<file path="src/rtl/btn_conditioner.sv">
// Button conditioner: 2-flop synchroniser, counter-based debounce FSM, press/release pulses.
// Optional long-press pulse enabled by defining BTN_LONG_PRESS_EN.
module btn_conditioner #(
  parameter int unsigned DEBOUNCE_CYCLES = 1250000,
  parameter int unsigned CNT_WIDTH       = 21,
  parameter int unsigned LONG_CYCLES     = 125000000,
  parameter int unsigned LONG_WIDTH      = 27
) (
  input  logic clk,
  input  logic rst_n,
  input  logic btn,
  output logic btn_level,
  output logic press_pulse,
  output logic release_pulse,
  output logic long_pulse
);

  typedef enum logic [1:0] {IDLE, ARMING, PRESSED, RELEASING} state_t;

  localparam logic [CNT_WIDTH-1:0] CNT_LAST = CNT_WIDTH'(DEBOUNCE_CYCLES - 1);

  logic                 r_s1;
  logic                 r_s2;
  logic                 w_sync;
  state_t               r_state;
  state_t               w_state_nxt;
  logic [CNT_WIDTH-1:0] r_cnt;
  logic [CNT_WIDTH-1:0] w_cnt_nxt;
  logic                 r_level;
  logic                 r_press;
  logic                 r_release;
  logic                 w_level_nxt;
  logic                 w_press_nxt;
  logic                 w_release_nxt;

  always_ff @(posedge clk or negedge rst_n) begin
    if (!rst_n) begin
      r_s1 <= 1'b0;
      r_s2 <= 1'b0;
    end else begin
      r_s1 <= btn;
      r_s2 <= r_s1;
    end
  end

  assign w_sync = r_s2;

  always_ff @(posedge clk or negedge rst_n) begin
    if (!rst_n) begin
      r_state   <= IDLE;
      r_cnt     <= '0;
      r_level   <= 1'b0;
      r_press   <= 1'b0;
      r_release <= 1'b0;
    end else begin
      r_state   <= w_state_nxt;
      r_cnt     <= w_cnt_nxt;
      r_level   <= w_level_nxt;
      r_press   <= w_press_nxt;
      r_release <= w_release_nxt;
    end
  end

  // Counter is compared before increment and reloaded on each entry to a counting state.
  always_comb begin
    w_state_nxt   = r_state;
    w_cnt_nxt     = r_cnt;
    w_press_nxt   = 1'b0;
    w_release_nxt = 1'b0;
    case (r_state)
      IDLE: begin
        if (w_sync) begin
          w_state_nxt = ARMING;
          w_cnt_nxt   = '0;
        end
      end
      ARMING: begin
        if (!w_sync) begin
          w_state_nxt = IDLE;
        end else if (r_cnt == CNT_LAST) begin
          w_state_nxt = PRESSED;
          w_press_nxt = 1'b1;
        end else begin
          w_cnt_nxt = r_cnt + CNT_WIDTH'(1);
        end
      end
      PRESSED: begin
        if (!w_sync) begin
          w_state_nxt = RELEASING;
          w_cnt_nxt   = '0;
        end
      end
      RELEASING: begin
        if (w_sync) begin
          w_state_nxt = PRESSED;
        end else if (r_cnt == CNT_LAST) begin
          w_state_nxt   = IDLE;
          w_release_nxt = 1'b1;
        end else begin
          w_cnt_nxt = r_cnt + CNT_WIDTH'(1);
        end
      end
      default: w_state_nxt = IDLE;
    endcase
    w_level_nxt = (w_state_nxt == PRESSED) || (w_state_nxt == RELEASING);
  end

  assign btn_level     = r_level;
  assign press_pulse   = r_press;
  assign release_pulse = r_release;

`ifdef BTN_LONG_PRESS_EN
  localparam logic [LONG_WIDTH-1:0] HOLD_SAT = LONG_WIDTH'(LONG_CYCLES);

  logic [LONG_WIDTH-1:0] r_hold;
  logic [LONG_WIDTH-1:0] w_hold_nxt;
  logic                  r_long;
  logic                  w_long_nxt;

  // Hold counter saturates one past the trigger value so the pulse fires once per press.
  always_comb begin
    w_hold_nxt = r_hold;
    w_long_nxt = 1'b0;
    if (w_state_nxt == IDLE) begin
      w_hold_nxt = '0;
    end else if (r_state == ARMING && w_state_nxt == PRESSED) begin
      w_hold_nxt = '0;
    end else if (r_state == PRESSED && r_hold != HOLD_SAT) begin
      w_hold_nxt = r_hold + LONG_WIDTH'(1);
      w_long_nxt = (r_hold == HOLD_SAT - LONG_WIDTH'(1));
    end
  end

  always_ff @(posedge clk or negedge rst_n) begin
    if (!rst_n) begin
      r_hold <= '0;
      r_long <= 1'b0;
    end else begin
      r_hold <= w_hold_nxt;
      r_long <= w_long_nxt;
    end
  end

  assign long_pulse = r_long;
`else
  assign long_pulse = 1'b0;
`endif

endmodule

</file>
<file path="config.mk">
export PLATFORM = ihp-sg13g2
export DESIGN_NAME = btn_conditioner
export DESIGN_NICKNAME = d
export VERILOG_FILES = /design/src/rtl/btn_conditioner.sv
export SDC_FILE = /design/constraint.sdc
export NUM_CORES = 1
export LEC_CHECK = 0
export BUFFER_PORTS_ARGS = -buffer_cell sg13g2_buf_2
export CELL_PAD_IN_SITES_DETAIL_PLACEMENT = 1
export CELL_PAD_IN_SITES_GLOBAL_PLACEMENT = 1
export CORE_MARGIN = 35
export CORE_UTILIZATION = 38
export DETAILED_ROUTE_END_ITERATION = 8
export HOLD_SLACK_MARGIN = 0.05
export PLACE_DENSITY_LB_ADDON = 0.1
export SLEW_MARGIN = 15
export SYNTH_ARGS = -nofsm -noshare
export SYNTH_HDL_FRONTEND = slang
export SYNTH_SLANG_ARGS = --single-unit
export TNS_END_PERCENT = 5
</file>
<file path="constraint.sdc">
create_clock -name clk -period 1.7 [get_ports clk]
set_input_delay 0.17 -clock clk [delete_from_list [all_inputs] [get_ports clk]]
set_output_delay 0.17 -clock clk [all_outputs]
set_load 0.03 [all_outputs]
</file>
## After elaboration in Yosys (flattened, before gate mapping)

Cells that the tools add are included.

- Reductions and logical operators: 3
- Mux-type cells: 18
- Add/sub/neg operators: 1
- Equal/unequal tests: 10

Operators by type and width:

| cell | number |
|---|---|
| $mux 21 | 5 |
| $pmux 21 s4 | 1 |
| $add 21x1->21 const B | 1 |
| $eq 21x21->1 const B | 1 |
| $mux 2 | 6 |
| $eq 2x2->1 const B | 4 |
| $ne 2x2->1 const B | 4 |
| $pmux 2 s4 | 1 |
| $mux 1 | 5 |
| $reduce_and 4->1 | 1 |
| $eq 2x1->1 const B | 1 |
| $logic_not 2->1 | 1 |
| $logic_or 1x1->1 | 1 |

- Flip-flop bits (word level): 28
- Output and inout port bits: 4
- Logic and storage cells: 39

## Depth between registers and ports, before layout

Gate-level depths: netlist of the first run.

- Depth in word-level cells: 6
- Gate-level depth with buffers: 7

## Worst setup path after synthesis of the first run

Ideal clock, no wire load.

- Kind: flip-flop to flip-flop
- From: register r_cnt[0]
- To: register r_cnt[20]
- Stages on the path, launching flop included: 6
- Required time: 1.577 ns
- Arrival: 1.141 ns
- Buffers on the path: 0
- Slack: 0.436 ns
- Path through: dfrbpq_1 -> nand4_1 -> nor4_2 -> nand4_1 -> a22oi_1 -> o21ai_1

- Longest elaborated chain between the ends: 4
- Elaborated cells on any way between the ends: 6
- Classes of those cells: add/sub (1); eq/ne (1); mux (4)

Ends and longest elaborated chain:

| element | line | source |
|---|---|---|
| start, declared | 27 | `logic [CNT_WIDTH-1:0] r_cnt;` |
| start signal, assigned | 57 | `r_cnt <= w_cnt_nxt;` |
| $add 21x1->21 / $eq 21x21->1 (equally long branches) | - |  |
| $mux 21 (*) | 80, 96 |  |
| $mux 21, on equally long branches | 94, 78 |  |
| $pmux 21 s4 (*) | 70 | `case (r_state)` |

Mark *: on every way between the ends. The rest lies on a longest branch, timed or not. The select of a mux whose other input is x is not followed.
A chain may end at the register's enable or synchronous reset.

## Final worst setup path of the first run

- From: register r_cnt[0]
- To: register r_cnt[19]

Same word-level chain as after synthesis.

==> results of run 1 <==
-- per-layer routing --
layer,wire (um),share of wire (%),vias up,track usage [%]
Metal3,2250,45,27,4.87
Metal1,-,-,641,-
Metal4,115,2.3,0,0
Metal5,0,0,-,0
Metal2,2640,53,594,7.00
-- power by group --
part / switching [mW] / total [mW] / internal, mW
combinational: 0.0320 / 0.0467 / 0.0147
sequential: 0.0118 / 0.881 / 0.869
clock: 0.137 / 0.248 / 0.111
-- Yosys cell counts --
| master | instances | share of area, % |
|---|---|---|
| or4_1 | 2 | 1.1 |
| inv_1 | 8 | 1.7 |
| nor4_2 | 1 | 0.83 |
| nand4_1 | 5 | 2.1 |
| a21o_1 | 4 | 1.9 |
| a221oi_1 | 1 | 0.56 |
| nor4_1 | 6 | 2.5 |
| and4_1 | 2 | 1.1 |
| buf_2 | 3 | 1.0 |
| nor2_1 | 13 | 3.6 |
| dfrbpq_1 | 27 | 51 |
| a22oi_1 | 4 | 1.7 |
| and3_1 | 1 | 0.49 |
| mux2_1 | 4 | 2.8 |
| o21ai_1 | 25 | 8.7 |
| nor3_1 | 2 | 0.69 |
| a21oi_1 | 9 | 3.1 |
| buf_1 | 4 | 1.1 |
| nand2_1 | 14 | 3.9 |
| nand3b_1 | 1 | 0.49 |
| and2_1 | 10 | 3.5 |
| nand3_1 | 13 | 4.5 |
| tielo | 1 | 0.28 |
| nand2b_1 | 5 | 1.7 |
-- how the worst min path moves through the flow --
| stage | to | depth (start not counted) |
|---|---|---|
| after detailed placement | r_s2 | 0 |
| after CTS | r_s1 | 1 |
| after floorplan | r_s2 | 0 |
| final | r_cnt[7] | 1 |
| after global routing | r_cnt[7] | 1 |
| after global placement | r_s2 | 0 |
-- cell families after synthesis --
family | synth area share, %
AOI/OAI and AO/OA | 16.0
and+or+nand+nor | 26.5
muxes | 2.78
DFF | 50.6
buffers and inverters | 3.82
other | 0.278
-- stage by stage --
step	hold WS (ns)	cell area, sq um
4_1_cts	0.0517	2760
2_1_floorplan	0.184	2610
5_1_grt	0.196	2780
3_3_place_gp	0.189	2680
6_report	0.198	2780
3_5_place_dp	0.187	2680
-- repair_timing --
| item | CTS | global route |
|---|---|---|
| hold buffers | 0 | 1 |
| setup endpoints to repair | 0 | 0 |
| endpoints found under the hold margin | 0 | 1 |
-- registers in the layout (all words and copies together), names as in the netlist --
signal / count
press_pulse: 1
btn_level: 1
r_cnt: 21
release_pulse: 1
r_s2: 1
r_s1: 1
r_state: 1
-- area by class of cell --
type / count / area share (%)
flip-flops and latches: 27 / 47.6
multi-input cells: 122 / 42.6
repair buffers: 17 / 5.16
clock buffers: 5 / 2.61
inverters: 8 / 1.57
tie cells: 1 / 0.261
clock inverters: 1 / 0.196
-- critical path: stages (launching register included) --
cell,delay (ns)
dfrbpq_1,0.25
and4_1,0.15
and4_1,0.12
a221oi_1,0.34
buf_1,0.26
nand3_1,0.13
o21ai_1,0.10
-- cells in the final DEF (no fill, tap or decap) --
master	n
nor4_2	1
nor3_1	2
a22oi_1	4
nor2_1	13
o21ai_1	25
buf_4	5
nand3_1	13
buf_2	6
a221oi_1	1
dfrbpq_1	27
dlygate4sd3_1	1
or4_1	2
mux2_1	4
buf_1	10
nor4_1	6
nand2b_1	5
a21oi_1	9
tielo	1
a21o_1	4
inv_1	9
and2_1	10
and4_1	2
nand3b_1	1
nand4_1	5
and3_1	1
nand2_1	14
==> out/metrics.cfg, run 1 <==
[logic_synthesis]
synth-warning-count=1
synth.yosys.seq_area_share_pct=50.6
synth.distinct_cells=24
netlist_instances=165
syn_nets=168
avgSynthCellArea_sq_um=15.8
synth_area_sq_um=2610
synth-seq-cells=27

[die]
rows=21
dieArea_sq_um=23400
coreArea_sq_um=6550
die_w_um=153
start_util_pct=39.9
ioPinCount=7
n_tap_cell=0
die_h_um=153

[clock_tree]
clk_latency_ns=0.20
postCtsSetupBuffers=0
root_buffer=buf_4
tritoncts=built
numCtsBuffers=5
clk_pin_slew_ns=0.06
cts_htree_levels=2
cts.sink_count=27
cts.path.max_buffers=2
cts_resized=0

[power_and_ir_drop]
p_per_area_nw_per_um2=423
leakage_nw=230
peakVddDrop_mv=3.75
power.total_mw=1.17

[placed_design]
io_buffer_count=5
pre_cts_slack_ns=0.218
place.gp.congestion=0.486
dp.cells=174
dp_hpwl_um=3800

[critical_path]
ff2ff_path_depth=6
critical_path.max_fanout=8
end_kind=register
r2r_start=r_cnt[0]
start_kind=register
cp.required_ns=1.76
setup.worst_path.start=r_cnt[0]
arrival_ns=1.55
crit_end=r_cnt[19]
critPathKind=register to register
reg2reg_to=r_cnt[19]
reg2reg_slack_ns=0.22

[grt]
grt_max_degree=9
antenna_found_initial=0
track_usage_pct=2.92
grt_pass1_wl_um=8160
grt_pass1_vias=1315
overflow=0

[finish]
finalNonFillerCells=181
nets=185
fillers=461
final_util_pct=42.4
syn2layout_area_growth_pct=6.32
diodes=0
drive_gt1_share_pct=6.63
seqCellArea_sq_um=1320
multi_input_area_sq_um=1180

[drt]
finalWirelength_um=5010
drt_iter0_drc=48
vias=1262
drc_errors=0
drtPass1Iterations=4
vias_per_cell=6.97
detail_route.wl_per_cell_um=27.7
detail-route-antenna-nets=0

[timing]
finalMaxSlewViolations=0
setup_viol=0
fmax_ghz=0.674
final_hold_viol_count=0
setup_tns_ns=0
rsz0062_at_grt=no
finClkSkew_ns=0.0101
tightest_slew_ns=0.377
finalCriticalPeriod_ns=1.48
slew_headroom_pct=84.9
drv_fanout=0
post-route-period-util_pct=87.3
setup_slack_ns=0.216

[run]
maxCapViolations=0

[min_path]
min_path_type=input pin to async pin

[status]
status=completed

No activity file was read; power rests on OpenSTA's default activity.
==> run 2: changes to the inputs <==
--- a/config.mk
+++ b/config.mk
@@ -8,11 +8,13 @@
 export BUFFER_PORTS_ARGS = -buffer_cell sg13g2_buf_2
 export CELL_PAD_IN_SITES_DETAIL_PLACEMENT = 1
 export CELL_PAD_IN_SITES_GLOBAL_PLACEMENT = 1
+export CORE_ASPECT_RATIO = 0.6
 export CORE_MARGIN = 35
 export CORE_UTILIZATION = 38
 export DETAILED_ROUTE_END_ITERATION = 8
 export HOLD_SLACK_MARGIN = 0.05
 export PLACE_DENSITY_LB_ADDON = 0.1
+export REMOVE_ABC_BUFFERS = 1
 export SLEW_MARGIN = 15
 export SYNTH_ARGS = -nofsm -noshare
 export SYNTH_HDL_FRONTEND = slang
==> run 2 against run 1 <==
Net effect:
- largest cell class unchanged
- via count shrank 2.2%
- flip-flop and latch count is the same
- utilization grew 0.80 points
- global-route usage is essentially flat
- setup slack gained 0.043 ns
- critical path depth is the same
- maximum frequency grew 3.0%
- critical endpoint is now r_cnt[9]
- register-to-register slack gained 0.04 ns
==> out/metrics.cfg, run 2 (synthesis gave the netlist of run 1 again) <==
[status]
status=completed

[finish]
layout_common_cells=dfrbpq_1, o21ai_1, nand2_1
largest_reg_flops=21  ; unchanged
largest-register=r_cnt
drive_gt1_share_pct=6.04  ; -0.59 points
seqCellArea_sq_um=1320  ; unchanged
nets=186  ; +0.54%
fillers=460  ; -0.22%
fin_area_sq_um=2780  ; +0.20%
diodes=0  ; unchanged
syn2layout_area_growth_pct=6.53
mostFrequentLayoutCell=dfrbpq_1
multi_input_area_sq_um=1180  ; unchanged

[timing]
setup_tns_ns=0  ; unchanged
fmax_ghz=0.694  ; +3.0%
final_hold_viol_count=0  ; unchanged
finalCriticalPeriod_ns=1.44  ; -0.0431 ns
drv_fanout=0  ; unchanged
setup_slack_ns=0.259  ; +0.0431 ns
finClkSkew_ns=0.00756  ; -0.00252 ns
rsz0062_at_grt=no
finalMaxSlewViolations=0  ; unchanged
tightest_slew_ns=0.299  ; -0.0782 ns
slew_headroom_pct=88.1  ; +3.1 points
setup_viol=0  ; unchanged
post-route-period-util_pct=84.8  ; -2.5 points

[placed_design]
pre_cts_slack_ns=0.289  ; +0.0713 ns
place.gp.congestion=0.469  ; -3.5%
dpl_cell_area_sq_um=2690  ; +0.20%
io_buffer_count=5  ; unchanged
dp_hpwl_um=4000  ; +5.2%

[clock_tree]
tritoncts=built
clk_pin_slew_ns=0.05  ; about the same
root_buffer=buf_4
clk_latency_ns=0.20  ; about the same
cts.path.max_buffers=2  ; unchanged
cts.sink_count=27  ; unchanged
numCtsBuffers=5  ; unchanged
cts_htree_levels=2  ; unchanged

[die]
n_tap_cell=0  ; unchanged
dieArea_sq_um=23800  ; +1.6%
coreArea_sq_um=6440  ; -1.7%
die_h_um=134  ; -12%
die_w_um=177  ; +16%
start_util_pct=40.5  ; +0.67 points
ioPinCount=7  ; unchanged
rows=16  ; -24%

[critical_path]
cp.required_ns=1.78  ; +0.02 ns
crit_path_cell_trace=or4_1 > nor4_1 > a21o_1 > buf_1 > a21o_1 > a21o_1
end_kind=register
ff2ff_path_depth=6  ; unchanged
critical_path.max_fanout=7  ; -1
arrival_ns=1.52  ; -0.03 ns
critPathKind=register to register
crit_path_max_incr_delay_ns=0.24  ; -0.10 ns
crit_path_top_delay_cell=dfrbpq_1
start_kind=register
cp_common_cell=a21o_1

[drt]
vias_per_cell=6.78  ; -2.8%
metal4_length_um=68  ; -41%
wl_metal2_um=2560  ; -3.1%
drc_errors=0  ; unchanged
vias=1234  ; -2.2%
detail_route.wl_per_cell_um=28.5  ; +2.9%
detail-route-antenna-nets=0  ; unchanged
finalWirelength_um=5180  ; +3.5%
drtPass1Iterations=4  ; unchanged
drt_iter0_drc=63  ; +31%
wl_metal3_um=2560  ; +13%

[power_and_ir_drop]
leakage_nw=220  ; -4.1%
p_int_uw=994  ; about the same
p_switching_uw=180  ; -0.17%
p_per_area_nw_per_um2=422  ; -0.23%
peakVddDrop_mv=3.90  ; +4.1%
sw_frac_of_total_pct=15.3  ; -0.020 points
power_frac_comb_pct=4.1  ; about the same
p_seq_share_pct=75.0  ; about the same
clock_power_share_pct=20.9  ; -0.2 points

[grt]
overflow=0  ; unchanged
antenna_found_initial=0  ; unchanged
grt_pass1_vias=1294  ; -1.6%
track_usage_pct=2.96  ; +0.036 points
grt_max_degree=9  ; unchanged
grt_pass1_wl_um=8160  ; unchanged

[min_path]
min_path_type=input pin to async pin

[run]
maxCapViolations=0  ; unchanged

[run 2: changes by cell type in the layout (fill, tap and decap cells not counted), sizes merged]
cell | before | now
buf | 21 | 22
[run 2: repair_timing]
action	CTS	global route
resized for setup	0	0
hold endpoints to repair	1	0
setup buffers	0	0
hold buffers	1	0
[run 2: area by class of cell]
type | instances | area share (%)
clock inverter | 1 | 0.196
multi-input combinational | 122 | 42.5
clock buffer | 5 | 2.61
inverter | 8 | 1.56
tie | 1 | 0.261
sequential | 27 | 47.5
timing repair buffer | 18 | 5.35
[run 2: final timing paths]
| check | end | from | slack [ns] |
|---|---|---|---|
| min in group clk | r_s2 | r_s1 | 0.23 |
| min | r_cnt[3] | rst_n | 0.22 |
| max reg2reg | r_cnt[9] | r_cnt[18] | 0.26 |
| min reg2reg | r_s2 | r_s1 | 0.23 |
| max | r_cnt[9] | r_cnt[18] | 0.26 |
| max in group asynchronous | r_cnt[12] | rst_n | 1.19 |
[run 2: layer usage]
| metal | global-route usage [%] | part of all wire, % |
|---|---|---|
| Metal5 | 0 | 0 |
| Metal3 | 5.41 | 49 |
| Metal2 | 6.52 | 49 |
| Metal4 | 0 | 1.3 |
[run 2: worst max-delay path: cells and delay by family (launching register included)]
kind	cells	cell delay, ns
DFF	1	0.24
and+or+nand+nor	2	0.43
AOI/OAI and AO/OA	3	0.44
buffers and inverters	1	0.20
[run 2: metrics by stage]
step                utilization [%]  hold WS [ns]  std cells  total power, mW
CTS                            43.2         0.221        182             1.18
floorplan                         -         0.184        158            0.913
finish                         43.2         0.220        182             1.17
global route                   43.2         0.218        182             1.21
global placement               41.7         0.189        175            0.937
detailed placement             41.7         0.195        175            0.940
[run 2: power groups by stage]
stage                     Clock (mW)  Sequential (mW)  Combinational (mW)
after floorplan                    0            0.890              0.0229
after global placement             0            0.892              0.0457
after detailed placement           0            0.893              0.0465
after CTS                      0.255            0.881              0.0482
after global routing           0.274            0.881              0.0538
final                          0.245            0.881              0.0478
==> run 3: changes to the inputs <==
--- a/config.mk
+++ b/config.mk
@@ -5,6 +5,7 @@
 export SDC_FILE = /design/constraint.sdc
 export NUM_CORES = 1
 export LEC_CHECK = 0
+export ABC_AREA = 1
 export BUFFER_PORTS_ARGS = -buffer_cell sg13g2_buf_2
 export CELL_PAD_IN_SITES_DETAIL_PLACEMENT = 1
 export CELL_PAD_IN_SITES_GLOBAL_PLACEMENT = 1
==> constraint.sdc (replaced) <==
create_clock -name clk -period 1.5 [get_ports clk]
set_input_delay 0.15 -clock clk [delete_from_list [all_inputs] [get_ports clk]]
set_output_delay 0.15 -clock clk [all_outputs]
set_load 0.03 [all_outputs]
==> run 3 against run 2 <==
Net effect:
- combinational power increased by 32%
- first-iteration DRC count decreased by 33%
- die area decreased by 2.9%
- global-route usage decreased by 0.38 points
- design area decreased by 4.6%
- register-to-register slack got worse by 0.05 ns
- non-clock buffer count decreased by 5
- critical path depth increased by 2
- highest routed layer is now Metal3
- utilization increased by 2.0 points
==> out/metrics.cfg, run 3 <==
[status]
status=completed

[die]
ioPinCount=7  ; unchanged
n_tap_cell=0  ; unchanged
rows=15  ; -1
die_h_um=132  ; -1.3%
coreArea_sq_um=5880  ; -8.8%
dieArea_sq_um=23100  ; -2.9%
start_util_pct=42.1  ; +1.5 points
die_w_um=174  ; -1.6%

[timing]
slew_headroom_pct=87.6  ; -0.42 points
final_hold_viol_count=0  ; unchanged
fmax_ghz=0.773  ; +11%
finalCriticalPeriod_ns=1.29  ; -0.148 ns
setup_viol=0  ; unchanged
tightest_slew_ns=0.310  ; +0.0105 ns
finClkSkew_ns=0.00553  ; -0.00203 ns
setup_tns_ns=0  ; unchanged
rsz0062_at_grt=no
drv_fanout=0  ; unchanged
finalMaxSlewViolations=0  ; unchanged
post-route-period-util_pct=86.2  ; +1.5 points

[critical_path]
critPathKind=register to register
cp.required_ns=1.57  ; -0.21 ns
end_kind=register
start_kind=register
setup.worst_path.start=r_cnt[1]
r2r_start=r_cnt[1]
arrival_ns=1.36  ; -0.16 ns
critical_path.max_fanout=5  ; -2
ff2ff_path_depth=8  ; +2

[power_and_ir_drop]
sw_frac_of_total_pct=15.3  ; -0.083 points
power_frac_comb_pct=4.6  ; +0.5 points
leakage_nw=191  ; -13%
peakVddDrop_mv=3.45  ; -12%
clock_power_share_pct=20.6  ; -0.3 points
p_seq_share_pct=74.8  ; -0.2 points
p_switching_uw=207  ; +15%
power.total_mw=1.36  ; +16%
p_int_mw=1.15  ; +16%
p_per_area_nw_per_um2=511  ; +21%

[placed_design]
dp_hpwl_um=3410  ; -15%
io_buffer_count=5  ; unchanged
dp.cells=173  ; -1.1%
dpl_cell_area_sq_um=2560  ; -4.7%
place.gp.congestion=0.472  ; +0.66%

[finish]
syn2layout_area_growth_pct=7.41
largest_reg_flops=21  ; unchanged
final_util_pct=45.2  ; +2.0 points
drive_gt1_share_pct=16.7  ; +11 points
fin_area_sq_um=2660  ; -4.6%
mostFrequentLayoutCell=dfrbpq_1
layout_common_cells=dfrbpq_1, nor2_1, inv_1
largest-register=r_cnt
nets=184  ; -1.1%
diodes=0  ; unchanged
finalNonFillerCells=180  ; -1.1%

[clock_tree]
clk_latency_ns=0.20  ; about the same
root_buffer=buf_4
numCtsBuffers=5  ; unchanged
clk_pin_slew_ns=0.05  ; about the same
cts.path.max_buffers=2  ; unchanged
cts_htree_levels=2  ; unchanged
cts.sink_count=27  ; unchanged
tritoncts=built

[logic_synthesis]
synth.distinct_cells=26  ; +8.3%
synth_common_cells=dfrbpq_1, nor2_1, inv_1
synth_area_leaders=dfrbpq_1, nor2_1, nand2_1
netlist_instances=162  ; -1.8%
synth-warning-count=1  ; unchanged
synth_area_sq_um=2470  ; -5.3%
synth_top_cell_by_area=dfrbpq_1
synthFlopType=dfrbpq_1
synth-seq-cells=27  ; unchanged
avgSynthCellArea_sq_um=15.3  ; -3.6%
yosysMostFrequentCell=dfrbpq_1
synth_top_area_share_pct=53.5  ; +2.9 points
synth.yosys.seq_area_share_pct=53.5  ; +2.9 points

[run]
maxCapViolations=0  ; unchanged

[grt]
antenna_found_initial=0  ; unchanged
grt_pass1_wl_um=6930  ; -15%
track_usage_pct=2.57  ; -0.38 points
overflow=0  ; unchanged
grt_max_degree=9  ; unchanged
grt_pass1_vias=1206  ; -6.8%

[drt]
vias_per_cell=5.87  ; -13%
detail_route.wl_per_cell_um=23.8  ; -17%
drtPass1Iterations=4  ; unchanged
metal4_length_um=0  ; -100%
detail-route-antenna-nets=0  ; unchanged
drc_errors=0  ; unchanged
finalWirelength_um=4280  ; -18%
vias=1056  ; -14%
wl_metal3_um=2130  ; -17%
drt_iter0_drc=42  ; -33%
wl_metal2_um=2150  ; -16%

[min_path]
min_path_type=input pin to async pin

-- run 3: kinds of logic (layout without fill, tap and decap cells) --
logic type	Yosys count	after routing	share of synthesized area, %
flops	27	27	53.5
compound gates	19	19	7.19
simple gates	86	86	31.0
xor+xnor	2	2	1.17
buf+inv	27	45	6.82
other cells	1	1	0.293
-- run 3: stage by stage --
step | setup WS, ns | hold WS (ns)
floorplan | 0.377 | 0.182
global placement | 0.221 | 0.186
detailed placement | 0.204 | 0.188
CTS | 0.195 | 0.184
global route | 0.0460 | 0.178
finish | 0.207 | 0.183
-- run 3: power groups by stage --
stage | Sequential [mW] | Clock (mW) | Combinational, mW
after floorplan | 1.03 | 0 | 0.0384
after global placement | 1.03 | 0 | 0.0609
after detailed placement | 1.03 | 0 | 0.0623
after CTS | 1.02 | 0.287 | 0.0641
after global routing | 1.02 | 0.311 | 0.0713
final | 1.02 | 0.279 | 0.0630
-- run 3: what timing repair did --
| action | in CTS | in global routing |
|---|---|---|
| endpoints found under the hold margin | 1 | 0 |
| setup buffers | 0 | 0 |
| gates resized for setup | 0 | 0 |
| hold buffers | 1 | 0 |
-- run 3: layout make-up --
class	instances	area (sq um)
clock buffers	5	72.6
clock inverters	1	5.44
fillers	428	3220
inverters	26	161
multi-input cells	107	974
flip-flops and latches	27	1320
tie cells	1	7.26
repair buffers	13	112
-- run 3: final timing paths --
path / to / slack [ns]
worst max-delay path: r_cnt[15] / 0.21
worst min-delay path: r_cnt[18] / 0.18
min in group clk: r_s2 / 0.20
worst max register to register: r_cnt[15] / 0.21
max in group asynchronous: r_s1 / 1.00
worst min register to register: r_s2 / 0.20
-- run 3: metal layers --
| layer | GRT usage, % | share of wire [%] | up-vias |
|---|---|---|---|
| Metal1 | - | - | 575 |
| Metal2 | 5.53 | 50 | 481 |
| Metal3 | 4.83 | 50 | 0 |
| Metal4 | 0 | 0 | 0 |
| Metal5 | 0 | 0 | - |
-- run 3: worst max-delay path, cell delays in order, from the launching register on --
cell      delay, ns
dfrbpq_1       0.20
nand2_2        0.06
nor2_2         0.14
inv_4          0.06
nor4_1         0.28
nand2_1        0.10
nor2_1         0.12
xnor2_1        0.12
o21ai_1        0.10
